[config.mk]
export PLATFORM = asap7
export DESIGN_NAME = scale_sequencer
export DESIGN_NICKNAME = d
export VERILOG_FILES = /design/src/rtl/scale_sequencer.sv
export SDC_FILE = /design/constraint.sdc
export NUM_CORES = 1
export LEC_CHECK = 0
export ABC_AREA = 1
export BUFFER_PORTS_ARGS = -buffer_cell BUFx4_ASAP7_75t_R
export CAP_MARGIN = 40
export CORE_UTILIZATION = 30
export CORNER = TC
export DETAILED_ROUTE_END_ITERATION = 16
export MAX_ROUTING_LAYER = M5
export PLACE_DENSITY = 0.59
export SLEW_MARGIN = 0
export SYNTH_ARGS = -nofsm -noshare
export SYNTH_HDL_FRONTEND = slang
export SYNTH_SLANG_ARGS = --single-unit
[constraint.sdc]
# times in ps, capacitances in fF
create_clock -name clk_in -period 300 [get_ports clk_in]
set_input_delay 60 -clock clk_in [delete_from_list [all_inputs] [get_ports clk_in]]
set_output_delay 60 -clock clk_in [all_outputs]
set_load 2 [all_outputs]
[src/rtl/scale_sequencer.sv]
// scale_sequencer: safely reprograms the division ratio of an external clock divider.
// A new scale is only applied while the divider is held in reset, and the divider output
// is first waited low so the change never truncates a high phase of the divided clock.
module scale_sequencer #(
    parameter int WIDTH         = 8,
    parameter int DEFAULT_SCALE = 1,
    parameter int RST_CYCLES    = 2,
    parameter int GUARD_CYCLES  = 4,
    parameter int TIMEOUT       = 1024
) (
    input  logic             clk_in,
    input  logic             rst,
    input  logic             req_valid,
    input  logic [WIDTH-1:0] req_scale,
    output logic             req_ready,
    output logic             done,
    output logic             busy,
    output logic             err,
    output logic [WIDTH-1:0] cur_scale,
    input  logic             div_clk_out,
    output logic             div_nrst,
    output logic [WIDTH-1:0] div_scale
);

    localparam logic [1:0] ST_IDLE     = 2'd0;
    localparam logic [1:0] ST_WAIT_LOW = 2'd1;
    localparam logic [1:0] ST_HOLD_RST = 2'd2;
    localparam logic [1:0] ST_GUARD    = 2'd3;

    // Terminal counts: a phase lasting N cycles ends when the counter reads N-1.
    localparam logic [31:0] RST_LAST     = 32'(RST_CYCLES - 1);
    localparam logic [31:0] GUARD_LAST   = 32'(GUARD_CYCLES - 1);
    localparam logic [31:0] TIMEOUT_LAST = 32'(TIMEOUT - 1);

    localparam logic [WIDTH-1:0] RESET_SCALE = WIDTH'(DEFAULT_SCALE);

    logic [1:0]       state_q, state_d;
    logic [31:0]      cnt_q, cnt_d;
    logic [WIDTH-1:0] pend_scale_q, pend_scale_d;
    logic [WIDTH-1:0] cur_scale_q, cur_scale_d;
    logic [WIDTH-1:0] div_scale_q, div_scale_d;
    logic             done_q, done_d;
    logic             err_q, err_d;
    logic             notify_q, notify_d;
    logic             transfer;

    assign transfer = req_valid && (state_q == ST_IDLE);

    // Next-state logic: every state change clears the phase counter, and the divider scale
    // is only written on the edge that enters HOLD_RST so it never moves while running.
    always_comb begin
        state_d      = state_q;
        cnt_d        = cnt_q;
        pend_scale_d = pend_scale_q;
        cur_scale_d  = cur_scale_q;
        div_scale_d  = div_scale_q;
        done_d       = 1'b0;
        err_d        = err_q;
        notify_d     = notify_q;

        case (state_q)
            ST_IDLE: begin
                cnt_d = '0;
                if (transfer) begin
                    err_d = 1'b0;
                    if (req_scale == cur_scale_q) begin
                        done_d = 1'b1;
                    end else begin
                        pend_scale_d = req_scale;
                        notify_d     = 1'b1;
                        if (cur_scale_q == '0) begin
                            // A bypassed divider has no low phase to wait for.
                            state_d     = ST_HOLD_RST;
                            cur_scale_d = req_scale;
                            div_scale_d = req_scale;
                        end else begin
                            state_d = ST_WAIT_LOW;
                        end
                    end
                end
            end

            ST_WAIT_LOW: begin
                if (!div_clk_out) begin
                    state_d     = ST_HOLD_RST;
                    cnt_d       = '0;
                    cur_scale_d = pend_scale_q;
                    div_scale_d = pend_scale_q;
                end else if (cnt_q == TIMEOUT_LAST) begin
                    // Divider appears stuck high: flag it but still force the load.
                    state_d     = ST_HOLD_RST;
                    cnt_d       = '0;
                    err_d       = 1'b1;
                    cur_scale_d = pend_scale_q;
                    div_scale_d = pend_scale_q;
                end else begin
                    cnt_d = cnt_q + 32'd1;
                end
            end

            ST_HOLD_RST: begin
                if (cnt_q == RST_LAST) begin
                    state_d = ST_GUARD;
                    cnt_d   = '0;
                end else begin
                    cnt_d = cnt_q + 32'd1;
                end
            end

            ST_GUARD: begin
                if (cnt_q == GUARD_LAST) begin
                    state_d  = ST_IDLE;
                    cnt_d    = '0;
                    // Only loads that came from a request owe the requester a done pulse.
                    done_d   = notify_q;
                    notify_d = 1'b0;
                end else begin
                    cnt_d = cnt_q + 32'd1;
                end
            end

            default: begin
                state_d = ST_IDLE;
                cnt_d   = '0;
            end
        endcase
    end

    // State registers; reset parks the divider in reset with the default scale loaded.
    always_ff @(posedge clk_in) begin
        if (rst) begin
            state_q      <= ST_HOLD_RST;
            cnt_q        <= '0;
            pend_scale_q <= RESET_SCALE;
            cur_scale_q  <= RESET_SCALE;
            div_scale_q  <= RESET_SCALE;
            done_q       <= 1'b0;
            err_q        <= 1'b0;
            notify_q     <= 1'b0;
        end else begin
            state_q      <= state_d;
            cnt_q        <= cnt_d;
            pend_scale_q <= pend_scale_d;
            cur_scale_q  <= cur_scale_d;
            div_scale_q  <= div_scale_d;
            done_q       <= done_d;
            err_q        <= err_d;
            notify_q     <= notify_d;
        end
    end

    assign req_ready = (state_q == ST_IDLE);
    assign busy      = (state_q != ST_IDLE);
    assign div_nrst  = (state_q != ST_HOLD_RST);
    assign done      = done_q;
    assign err       = err_q;
    assign cur_scale = cur_scale_q;
    assign div_scale = div_scale_q;

endmodule
==> results by group, run 1 <==
Job
  • MaxCap Viol Count: 0

CTS
  • Latest clock arrival within the worst-skew pair: 60 ps
  • Clock root buffer: BUFx4
  • Bufs on Longest Clock Path: 2
  • CTS Buf Count: 5
  • CTS tree: done
  • Clk sinks: 53
  • H-tree depth: 2
  • Clk pin slew, worst setup/hold paths: 30 ps

Critical path
  • Worst path most repeated cell: NOR2x2
  • CP Launch Type: register
  • CP endpoint kind: register
  • Worst R2R End: cnt_q[19]
  • WS Path Type: reg -> reg
  • Worst path required time: 349 ps
  • Slowest-stage cell, CP: DFFHQNx1
  • Worst Reg-to-Reg Cells: 9
  • Critical-path cell list: NOR2x1 > AND2x2 > NAND2x2 > NOR2x2 > AOI21x1 > NOR3x2 > NOR2x2 > BUFx3 > AND3x1
  • CP max FO: 8
  • Critical path arrival: 337 ps
  • Crit-path max cell delay: 71 ps
  • R2R Path Start: cnt_q[0]
  • R2R Setup Slk: 11 ps

Layout
  • Area Growth Syn to Fin: 21.5%
  • N_diodes: 0
  • Non-Filler Instances: 555
  • Share of cells above drive strength 1: 33.1%
  • Fin nets: 477

Floorplan
  • Die area: 210 um2
  • IO Pins: 33
  • Die height: 14.5 um
  • Core Area: 151 um2
  • Row cnt: 45
  • Chip width: 14.5 um
  • Initial Util: 31.0%

STA
  • Slew @ Worst Pin: 81.1 ps
  • Max-slew violations: 0
  • RSZ-0062 raised after global routing: true
  • Clock Skew: 4.28 ps
  • Final Cycle Share: 96.2%
  • Crit path time final: 289 ps
  • Final setup fails: 0
  • F_max: 3.46 GHz
  • Fin worst setup slack: 11.4 ps
  • Slew headroom: 74.7%
  • Setup TNS: 0 ps
  • Final Hold Fails: 0

Synthesis
  • Synthesized cell area: 46.8 um2
  • Post-Syn Area per Cell: 0.119 um2
  • Mapped Cells: 392
  • Top-area cell type share of the netlist area: 33.0%
  • Register area share after synthesis: 33.0%
  • Synth Warn #: 1
  • Post-synth net total: 404
  • Post-synth top area cell: DFFHQNx1
  • Synth area leaders: DFFHQNx1, NAND2x1, NOR2x1
  • #FFs+latches synth: 53
  • Netlist cell types: 27

Drt
  • Routed M3 length: 363 um
  • Routed wire length: 805 um
  • Vias per inst: 5.62
  • Routed len/inst: 1.45 um
  • 1st-pass router iterations: 2
  • DRC Markers: 0
  • Top sig layer: M5
  • 1st-iter DRT viols: 25
  • Antenna viol nets, final: 0
  • Total number of vias: 3119
  • DR WL M4: 45 um
  • M2 WL: 382 um

Place
  • Placer Congestion: 0.594
  • Post-Place Setup Slack: 1.66 ps
  • Port bufs: 32
  • DP Cell Count: 536
  • Detailed placement HPWL: 627 um

Global route
  • Global Route Usage Sum: 6.27%
  • Largest net degree at the start of global routing: 20
  • Number of global-route vias before repair: 3057
  • Global-route wire length before repair: 1330 um
  • Gr ovfl total: 0

Hold path
  • Worst min-delay path class: in -> reg
  • Worst hold path stage count: 2
  • Min-delay src: req_scale[2]
  • Min-Delay Endpoint: pend_scale_q[2]

Pwr
  • Peak VDD IR: 0.00283 V
  • Total Power: 609 uW
  • Leak: 57.7 nW
  • Pwr dens: 10700 nW/um2

Outcome
  • Status: finished clean
[final cells by class]
| class | count | area [um2] |
|---|---|---|
| Clock buffer | 7 | 1.06 |
| Fill cell | 756 | 94.0 |
| Inverter | 48 | 2.13 |
| Multi-Input combinational cell | 273 | 27.6 |
| Sequential cell | 53 | 15.5 |
| Tap cell | 90 | 2.62 |
| Timing Repair Buffer | 84 | 7.99 |
[cell usage after synthesis (all sizes together)]
| library cell | count |
|---|---|
| OR2 | 1 |
| NOR2 | 52 |
| INV | 48 |
| NOR3 | 2 |
| AND4 | 3 |
| AND3 | 31 |
| OR4 | 3 |
| OA21 | 11 |
| XNOR2 | 5 |
| AO21 | 17 |
| BUF | 18 |
| NAND2 | 71 |
| AOI21 | 21 |
| OAI21 | 7 |
| DFFHQN | 53 |
| XOR2 | 17 |
| AND2 | 20 |
| OR3 | 5 |
| NAND3 | 6 |
| OA211 | 1 |
[registers in the layout, indices dropped and copies added, names as in the netlist]
register and flops:
done 1, notify_q 1, state_q 2, pend_scale_q 8
err 1, div_scale 8, cnt_q 32
[layout by cell type (no fill, tap or decap), drive strengths merged, types with 2 or more instances in the layout]
cell type and count:
OAI21 7, AO21 17, AND3 31, OA21 11
AOI21 21, NOR3 2, NAND2 71, NAND3 6
OR4 3, BUF 91, AND2 20, AND4 3
XOR2 17, NOR2 52, DFFHQN 53, INV 48
OR3 5, XNOR2 5
[through the flow]
stage / area (um2) / hold WS (ps) / util (%)
6_report: 56.9 / 29.0 / 37.7
3_5_place_dp: 54.7 / 66.9 / 36.2
5_1_grt: 56.9 / 24.9 / 37.7
3_3_place_gp: 54.7 / 67.3 / 36.2
2_1_floorplan: 46.8 / 63.8 / -
4_1_cts: 56.1 / 27.2 / 37.2
[critical path, delay by kind of cell (launching register included)]
family / cells / cell delay, ps
and+or+nand+nor: 7 / 150
DFF: 1 / 71
buffers and inverters: 1 / 29
AOI/OAI and AO/OA: 1 / 25
[what timing repair did]
action | CTS | global route
setup buffers | 4 | 7
resized for setup | 0 | 6
hold buffers | 0 | 0
pin swaps | 0 | 9
endpoints found under the setup margin | 4 | 37
cloned | 0 | 1
[report_power, final]
part / total (mW) / internal, mW / switching [mW] / leakage, nW
sequential: 0.253 / 0.237 / 0.0152 / 11.6
combinational: 0.218 / 0.101 / 0.117 / 44.6
clock: 0.138 / 0.0696 / 0.0681 / 1.45
[cell families after synthesis]
family          share of synthesized area (%)
simple gates                             38.6
compound gates                           12.8
flops                                    33.0
xor+xnor                                 7.53
buf+inv                                  8.06
[worst max-delay path by stage]
stage                  start   endpoint  slack, ps  cells past startpoint
floorplan           cnt_q[1]   cnt_q[0]        0.3                     10
global placement    cnt_q[0]   cnt_q[1]          2                     10
detailed placement  cnt_q[0]   cnt_q[4]          2                     10
CTS                 cnt_q[0]  cnt_q[23]        0.5                     10
global route        cnt_q[0]  cnt_q[31]         -3                     10
finish              cnt_q[0]  cnt_q[19]         11                      9
[per-layer routing]
layer / track usage, % / vias up
M1: - / 1366
M2: 11.0 / 1672
M3: 9.36 / 69
M4: 1.89 / 12
M5: 1.20 / 0
M6: - / 0
M7: - / -
(Power assumes the default switching activity.)
==> inputs of run 2 (changes only) <==
--- a/config.mk
+++ b/config.mk
@@ -11,8 +11,10 @@
 export CORE_UTILIZATION = 30
 export CORNER = TC
 export DETAILED_ROUTE_END_ITERATION = 16
+export HOLD_SLACK_MARGIN = 15.0
 export MAX_ROUTING_LAYER = M5
-export PLACE_DENSITY = 0.59
+export PLACE_DENSITY = 0.57
+export RECOVER_POWER = 25
 export SLEW_MARGIN = 0
 export SYNTH_ARGS = -nofsm -noshare
 export SYNTH_HDL_FRONTEND = slang
==> constraint.sdc (replaced) <==
# times in ps, capacitances in fF
create_clock -name clk_in -period 310 [get_ports clk_in]
set_input_delay 62 -clock clk_in [delete_from_list [all_inputs] [get_ports clk_in]]
set_output_delay 62 -clock clk_in [all_outputs]
set_load 2 [all_outputs]
==> run 2 against run 1 <==
Combinational power fell by 4%. Clock-buffer cell count fell by 1. Utilization fell by 0.99 points. Clock power down 18%. Sequential power fell by 3%. Largest cell class unchanged. Critical path depth grew 1.
==> results by group, run 2 (synthesized netlist as in run 1, its figures left out) <==
Outcome
  • Status: finished clean

Floorplan
  • IO Pins: 33
  • Initial Util: 31.0%
  • Chip width: 14.5 um
  • Row cnt: 45
  • Core Area: 151 um2
  • Die area: 210 um2
  • Die height: 14.5 um

CTS
  • CTS tree: done
  • CTS Buf Count: 5
  • Clk sinks: 53
  • Bufs on Longest Clock Path: 2
  • Latest clock arrival within the worst-skew pair: 61 ps
  • H-tree depth: 2
  • Clock root buffer: BUFx4
  • Clk pin slew, worst setup/hold paths: 32 ps

Layout
  • Fill count: 753
  • Most frequent cells in the layout: NAND2x1, DFFHQNx1, NOR2x1, INVx1, BUFx4
  • Fin util: 36.7%
  • Area Growth Syn to Fin: 18.3%
  • Commonest non-fill, non-tap cell in the layout: NAND2x1
  • Share of cells above drive strength 1: 30.6%
  • Fin nets: 462
  • Non-Filler Instances: 541
  • N_diodes: 0
  • Top reg by flops: cnt_q
  • Largest register FFs: 32

Pwr
  • Sw Ratio: 34.4%
  • Sequential Power Share: 43.2%
  • Leak: 54.4 nW
  • Psw: 195 uW
  • Total Power: 567 uW
  • Pwr dens: 10200 nW/um2
  • Pint: 372 uW
  • Power share of the clock group: 20.0%
  • Logic pwr share: 36.9%
  • Peak VDD IR: 0.00282 V

STA
  • Final setup fails: 0
  • F_max: 3.34 GHz
  • Final Cycle Share: 96.5%
  • Slew @ Worst Pin: 79.3 ps
  • Final Hold Fails: 0
  • Crit path time final: 299 ps
  • Hold_ws: 28.5 ps
  • Slew headroom: 75.2%
  • RSZ-0062 raised after global routing: true
  • Fin worst setup slack: 10.8 ps
  • Clock Skew: 4.44 ps
  • Max-slew violations: 0

Drt
  • Total number of vias: 3123
  • Routed wire length: 809 um
  • Routed len/inst: 1.50 um
  • 1st-iter DRT viols: 55
  • 1st-pass router iterations: 3
  • Antenna viol nets, final: 0
  • Vias per inst: 5.77
  • DRC Markers: 0

Place
  • Port bufs: 32
  • Post-Place Setup Slack: 7.84 ps
  • Detailed placement HPWL: 632 um
  • Placer Congestion: 0.570
  • DP Cell Count: 526

Job
  • MaxCap Viol Count: 0

Critical path
  • CP endpoint kind: register
  • Critical-path cell list: NOR2x1 > AND2x2 > NAND2x2 > NOR2x2 > AOI21x1 > INVx1 > AND3x1 > BUFx6f > NAND2x1 > AOI21x1
  • Worst path required time: 356 ps
  • Worst path most repeated cell: AOI21x1
  • Slowest-stage cell, CP: DFFHQNx1
  • Critical path arrival: 345 ps
  • WS Path Type: reg -> reg
  • CP Launch Type: register
  • Crit-path max cell delay: 71 ps
  • CP max FO: 8

Global route
  • Largest net degree at the start of global routing: 20
  • Gr ovfl total: 0
  • Global Route Usage Sum: 6.36%
  • Number of global-route vias before repair: 2948
  • Global-route wire length before repair: 1340 um

Hold path
  • Worst min-delay path class: in -> reg
## run 2: power by group through the flow
stage               clock network (mW)  registers, mW  logic [mW]
CTS                              0.116          0.245       0.202
global placement                     0          0.254       0.201
finish                           0.113          0.245       0.209
detailed placement                   0          0.255       0.202
floorplan                            0          0.254       0.156
global route                     0.123          0.246       0.220
## run 2: area by class of cell
type / count / area [um2] / share of cell area, %
sequential: 53 / 15.5 / 27.9
multi-input combinational: 273 / 27.6 / 49.8
clock inverter: 2 / 0.146 / 0.263
timing repair buffer: 69 / 6.74 / 12.2
clock buffer: 6 / 0.714 / 1.29
tap: 90 / 2.62 / 4.74
inverter: 48 / 2.11 / 3.82
## run 2: path summary, 6_finish.rpt
check,from,end,slack (ps),depth (start not counted)
setup / recovery,cnt_q[5],div_scale[3],11,10
hold / removal,req_scale[3],pend_scale_q[3],28,2
setup reg to reg,cnt_q[5],div_scale[3],11,10
hold reg to reg,notify_q,done,64,2
## run 2: critical path, delay by kind of cell (launching register included)
| family | cells | cell delay (ps) |
|---|---|---|
| AND/OR/NAND/NOR | 6 | 127 |
| flip-flops | 1 | 71 |
| AO/OA/AOI/OAI | 2 | 31 |
| buffers and inverters | 2 | 52 |
## run 2: per-stage QoR
step           setup TNS, ps  area, um2
4_1_cts                    0       54.8
3_3_place_gp               0       53.9
5_1_grt                -21.6       55.4
3_5_place_dp               0       53.9
2_1_floorplan              0       46.8
6_report                   0       55.4
## run 2: repair_timing
item / 4_1_cts / 5_1_grt
gates resized for setup: 0 / 1
setup buffers: 0 / 7
hold buffers: 0 / 0
endpoints found under the setup margin: 0 / 27
## run 2: metal layers
metal | up-vias | routed length (um) | global-route usage [%]
M7 | - | 0 | -
M6 | 0 | 0 | -
M5 | 0 | 20 | 1.59
M4 | 20 | 50 | 1.62
M3 | 84 | 368 | 9.01
M2 | 1682 | 369 | 11.7
M1 | 1337 | - | -
==> inputs of run 3 (changes only) <==
--- a/config.mk
+++ b/config.mk
@@ -6,7 +6,7 @@
 export NUM_CORES = 1
 export LEC_CHECK = 0
 export ABC_AREA = 1
-export BUFFER_PORTS_ARGS = -buffer_cell BUFx4_ASAP7_75t_R
+export BUFFER_PORTS_ARGS = -buffer_cell BUFx2_ASAP7_75t_R
 export CAP_MARGIN = 40
 export CORE_UTILIZATION = 30
 export CORNER = TC
==> constraint.sdc (replaced) <==
# times in ps, capacitances in fF
create_clock -name clk_in -period 340 [get_ports clk_in]
set_input_delay 68 -clock clk_in [delete_from_list [all_inputs] [get_ports clk_in]]
set_output_delay 68 -clock clk_in [all_outputs]
set_load 2 [all_outputs]
==> run 3 against run 2 <==
Global-route usage barely moved. Worst setup slack improved by 11 ps. Non-clock buffer count fell by 23. Critical path type unchanged. Register-to-register slack improved by 11 ps. Clock-buffer cell count rose by 1. Sequential power fell by 8.2%. Via count fell by 4.2%. Largest cell class unchanged. Critical endpoint is now cnt_q[20]. Fmax fell by 6.0%. Flip-flop and latch count did not move. Routed wire length fell by 2.0%. Die area did not move.
==> results by group, run 3 (synthesized netlist as in run 1, its figures left out) <==
Outcome
  • Status: finished clean

Layout
  • Fin nets: 439
  • Share of cells above drive strength 1: 26.9%
  • N_diodes: 0
  • Fin util: 34.8%
  • Commonest non-fill, non-tap cell in the layout: NAND2x1
  • Largest register FFs: 32
  • Top reg by flops: cnt_q
  • Most frequent cells in the layout: NAND2x1, DFFHQNx1, NOR2x1, INVx1, BUFx2
  • Area Growth Syn to Fin: 12.1%
  • Design Area, Final: 52.5 um2

Critical path
  • Critical path arrival: 367 ps
  • WS Path Type: reg -> reg
  • CP Launch Type: register
  • CP max FO: 7
  • CP endpoint kind: register
  • Worst path required time: 388 ps

STA
  • Setup TNS: 0 ps
  • Final setup fails: 0
  • F_max: 3.14 GHz
  • Slew @ Worst Pin: 133 ps
  • Slew headroom: 58.4%
  • Clock Skew: 3.97 ps
  • Final Hold Fails: 0
  • Crit path time final: 318 ps
  • Final Cycle Share: 93.6%
  • Hold_ws: 31.1 ps
  • RSZ-0062 raised after global routing: false
  • Max-slew violations: 0

CTS
  • H-tree depth: 2
  • CTS tree: done
  • Latest clock arrival within the worst-skew pair: 61 ps
  • Post-cts sizing count: 0
  • CTS Buf Count: 5
  • Cts hold-fix bufs: 0
  • Setup bufs post-CTS: 0
  • Bufs on Longest Clock Path: 2
  • Clk pin slew, worst setup/hold paths: 31 ps
  • Clk sinks: 53
  • Clock root buffer: BUFx4

Floorplan
  • Row cnt: 45
  • Die area: 210 um2
  • Chip width: 14.5 um
  • Die height: 14.5 um
  • IO Pins: 33
  • Initial Util: 31.0%
  • Core Area: 151 um2

Global route
  • Global Route Usage Sum: 6.31%
  • Gr ovfl total: 0
  • Global-route wire length before repair: 1320 um
  • Number of global-route vias before repair: 2854
  • Largest net degree at the start of global routing: 20

Drt
  • Antenna viol nets, final: 0
  • Routed M3 length: 350 um
  • 1st-iter DRT viols: 41
  • DRC Markers: 0
  • Routed len/inst: 1.53 um
  • DR WL M4: 54 um
  • Vias per inst: 5.77
  • Total number of vias: 2991
  • 1st-pass router iterations: 2
  • M2 WL: 369 um
  • Routed wire length: 793 um

Job
  • MaxCap Viol Count: 0

Pwr
  • Leak: 47.4 nW
  • Pwr dens: 9720 nW/um2
  • Peak VDD IR: 0.00253 V

Hold path
  • Worst min-delay path class: in -> reg

Place
  • Port bufs: 32
  • Placer Congestion: 0.574
  • Detailed placement HPWL: 617 um
  • Post-DP Area: 51.3 um2
run 3: layer usage:
layer	vias up	share of wire, %	global-route usage, %
M1	1291	-	-
M6	0	0	-
M4	19	6.8	1.51
M3	107	44	8.62
M5	0	2.4	1.45
M7	-	0	-
M2	1574	47	12.1
run 3: worst max-delay path, stage by stage (launching register included):
cell and delay, ps:
DFFHQNx1 72, NOR2x1 30, AND2x2 28, NAND2x2 12, BUFx3 27, NOR2x1 28
NAND2x1 26, OR3x1 39, XOR2x2 30, NOR2x1 10
run 3: final cells by class:
| cell class | instances | area, um2 |
|---|---|---|
| tap | 90 | 2.62 |
| clock buffer | 7 | 1.06 |
| inverter | 48 | 2.10 |
| clock inverter | 1 | 0.0729 |
| sequential | 53 | 15.5 |
| multi-input combinational | 273 | 27.6 |
| fill | 735 | 98.4 |
| timing repair buffer | 46 | 3.56 |
run 3: stage by stage:
stage	setup slack, ps	power [mW]	std cells
floorplan	38.7	0.374	392
global placement	21.2	0.394	510
detailed placement	17.3	0.394	510
CTS	14.2	0.515	518
global route	7.49	0.529	518
finish	21.7	0.510	518
run 3: path summary, 6_finish.rpt:
check,slack [ps],startpoint,depth (start not counted),endpoint
worst max-delay path,22,cnt_q[1],9,cnt_q[20]
worst min-delay path,31,req_scale[2],2,pend_scale_q[2]
worst max register to register,22,cnt_q[1],9,cnt_q[20]
worst min register to register,66,pend_scale_q[0],2,pend_scale_q[0]
run 3: power breakdown:
group,internal [mW],switching [mW],total [mW]
clock,0.0626,0.0638,0.126
combinational,0.0634,0.0958,0.159
sequential,0.210,0.0152,0.225
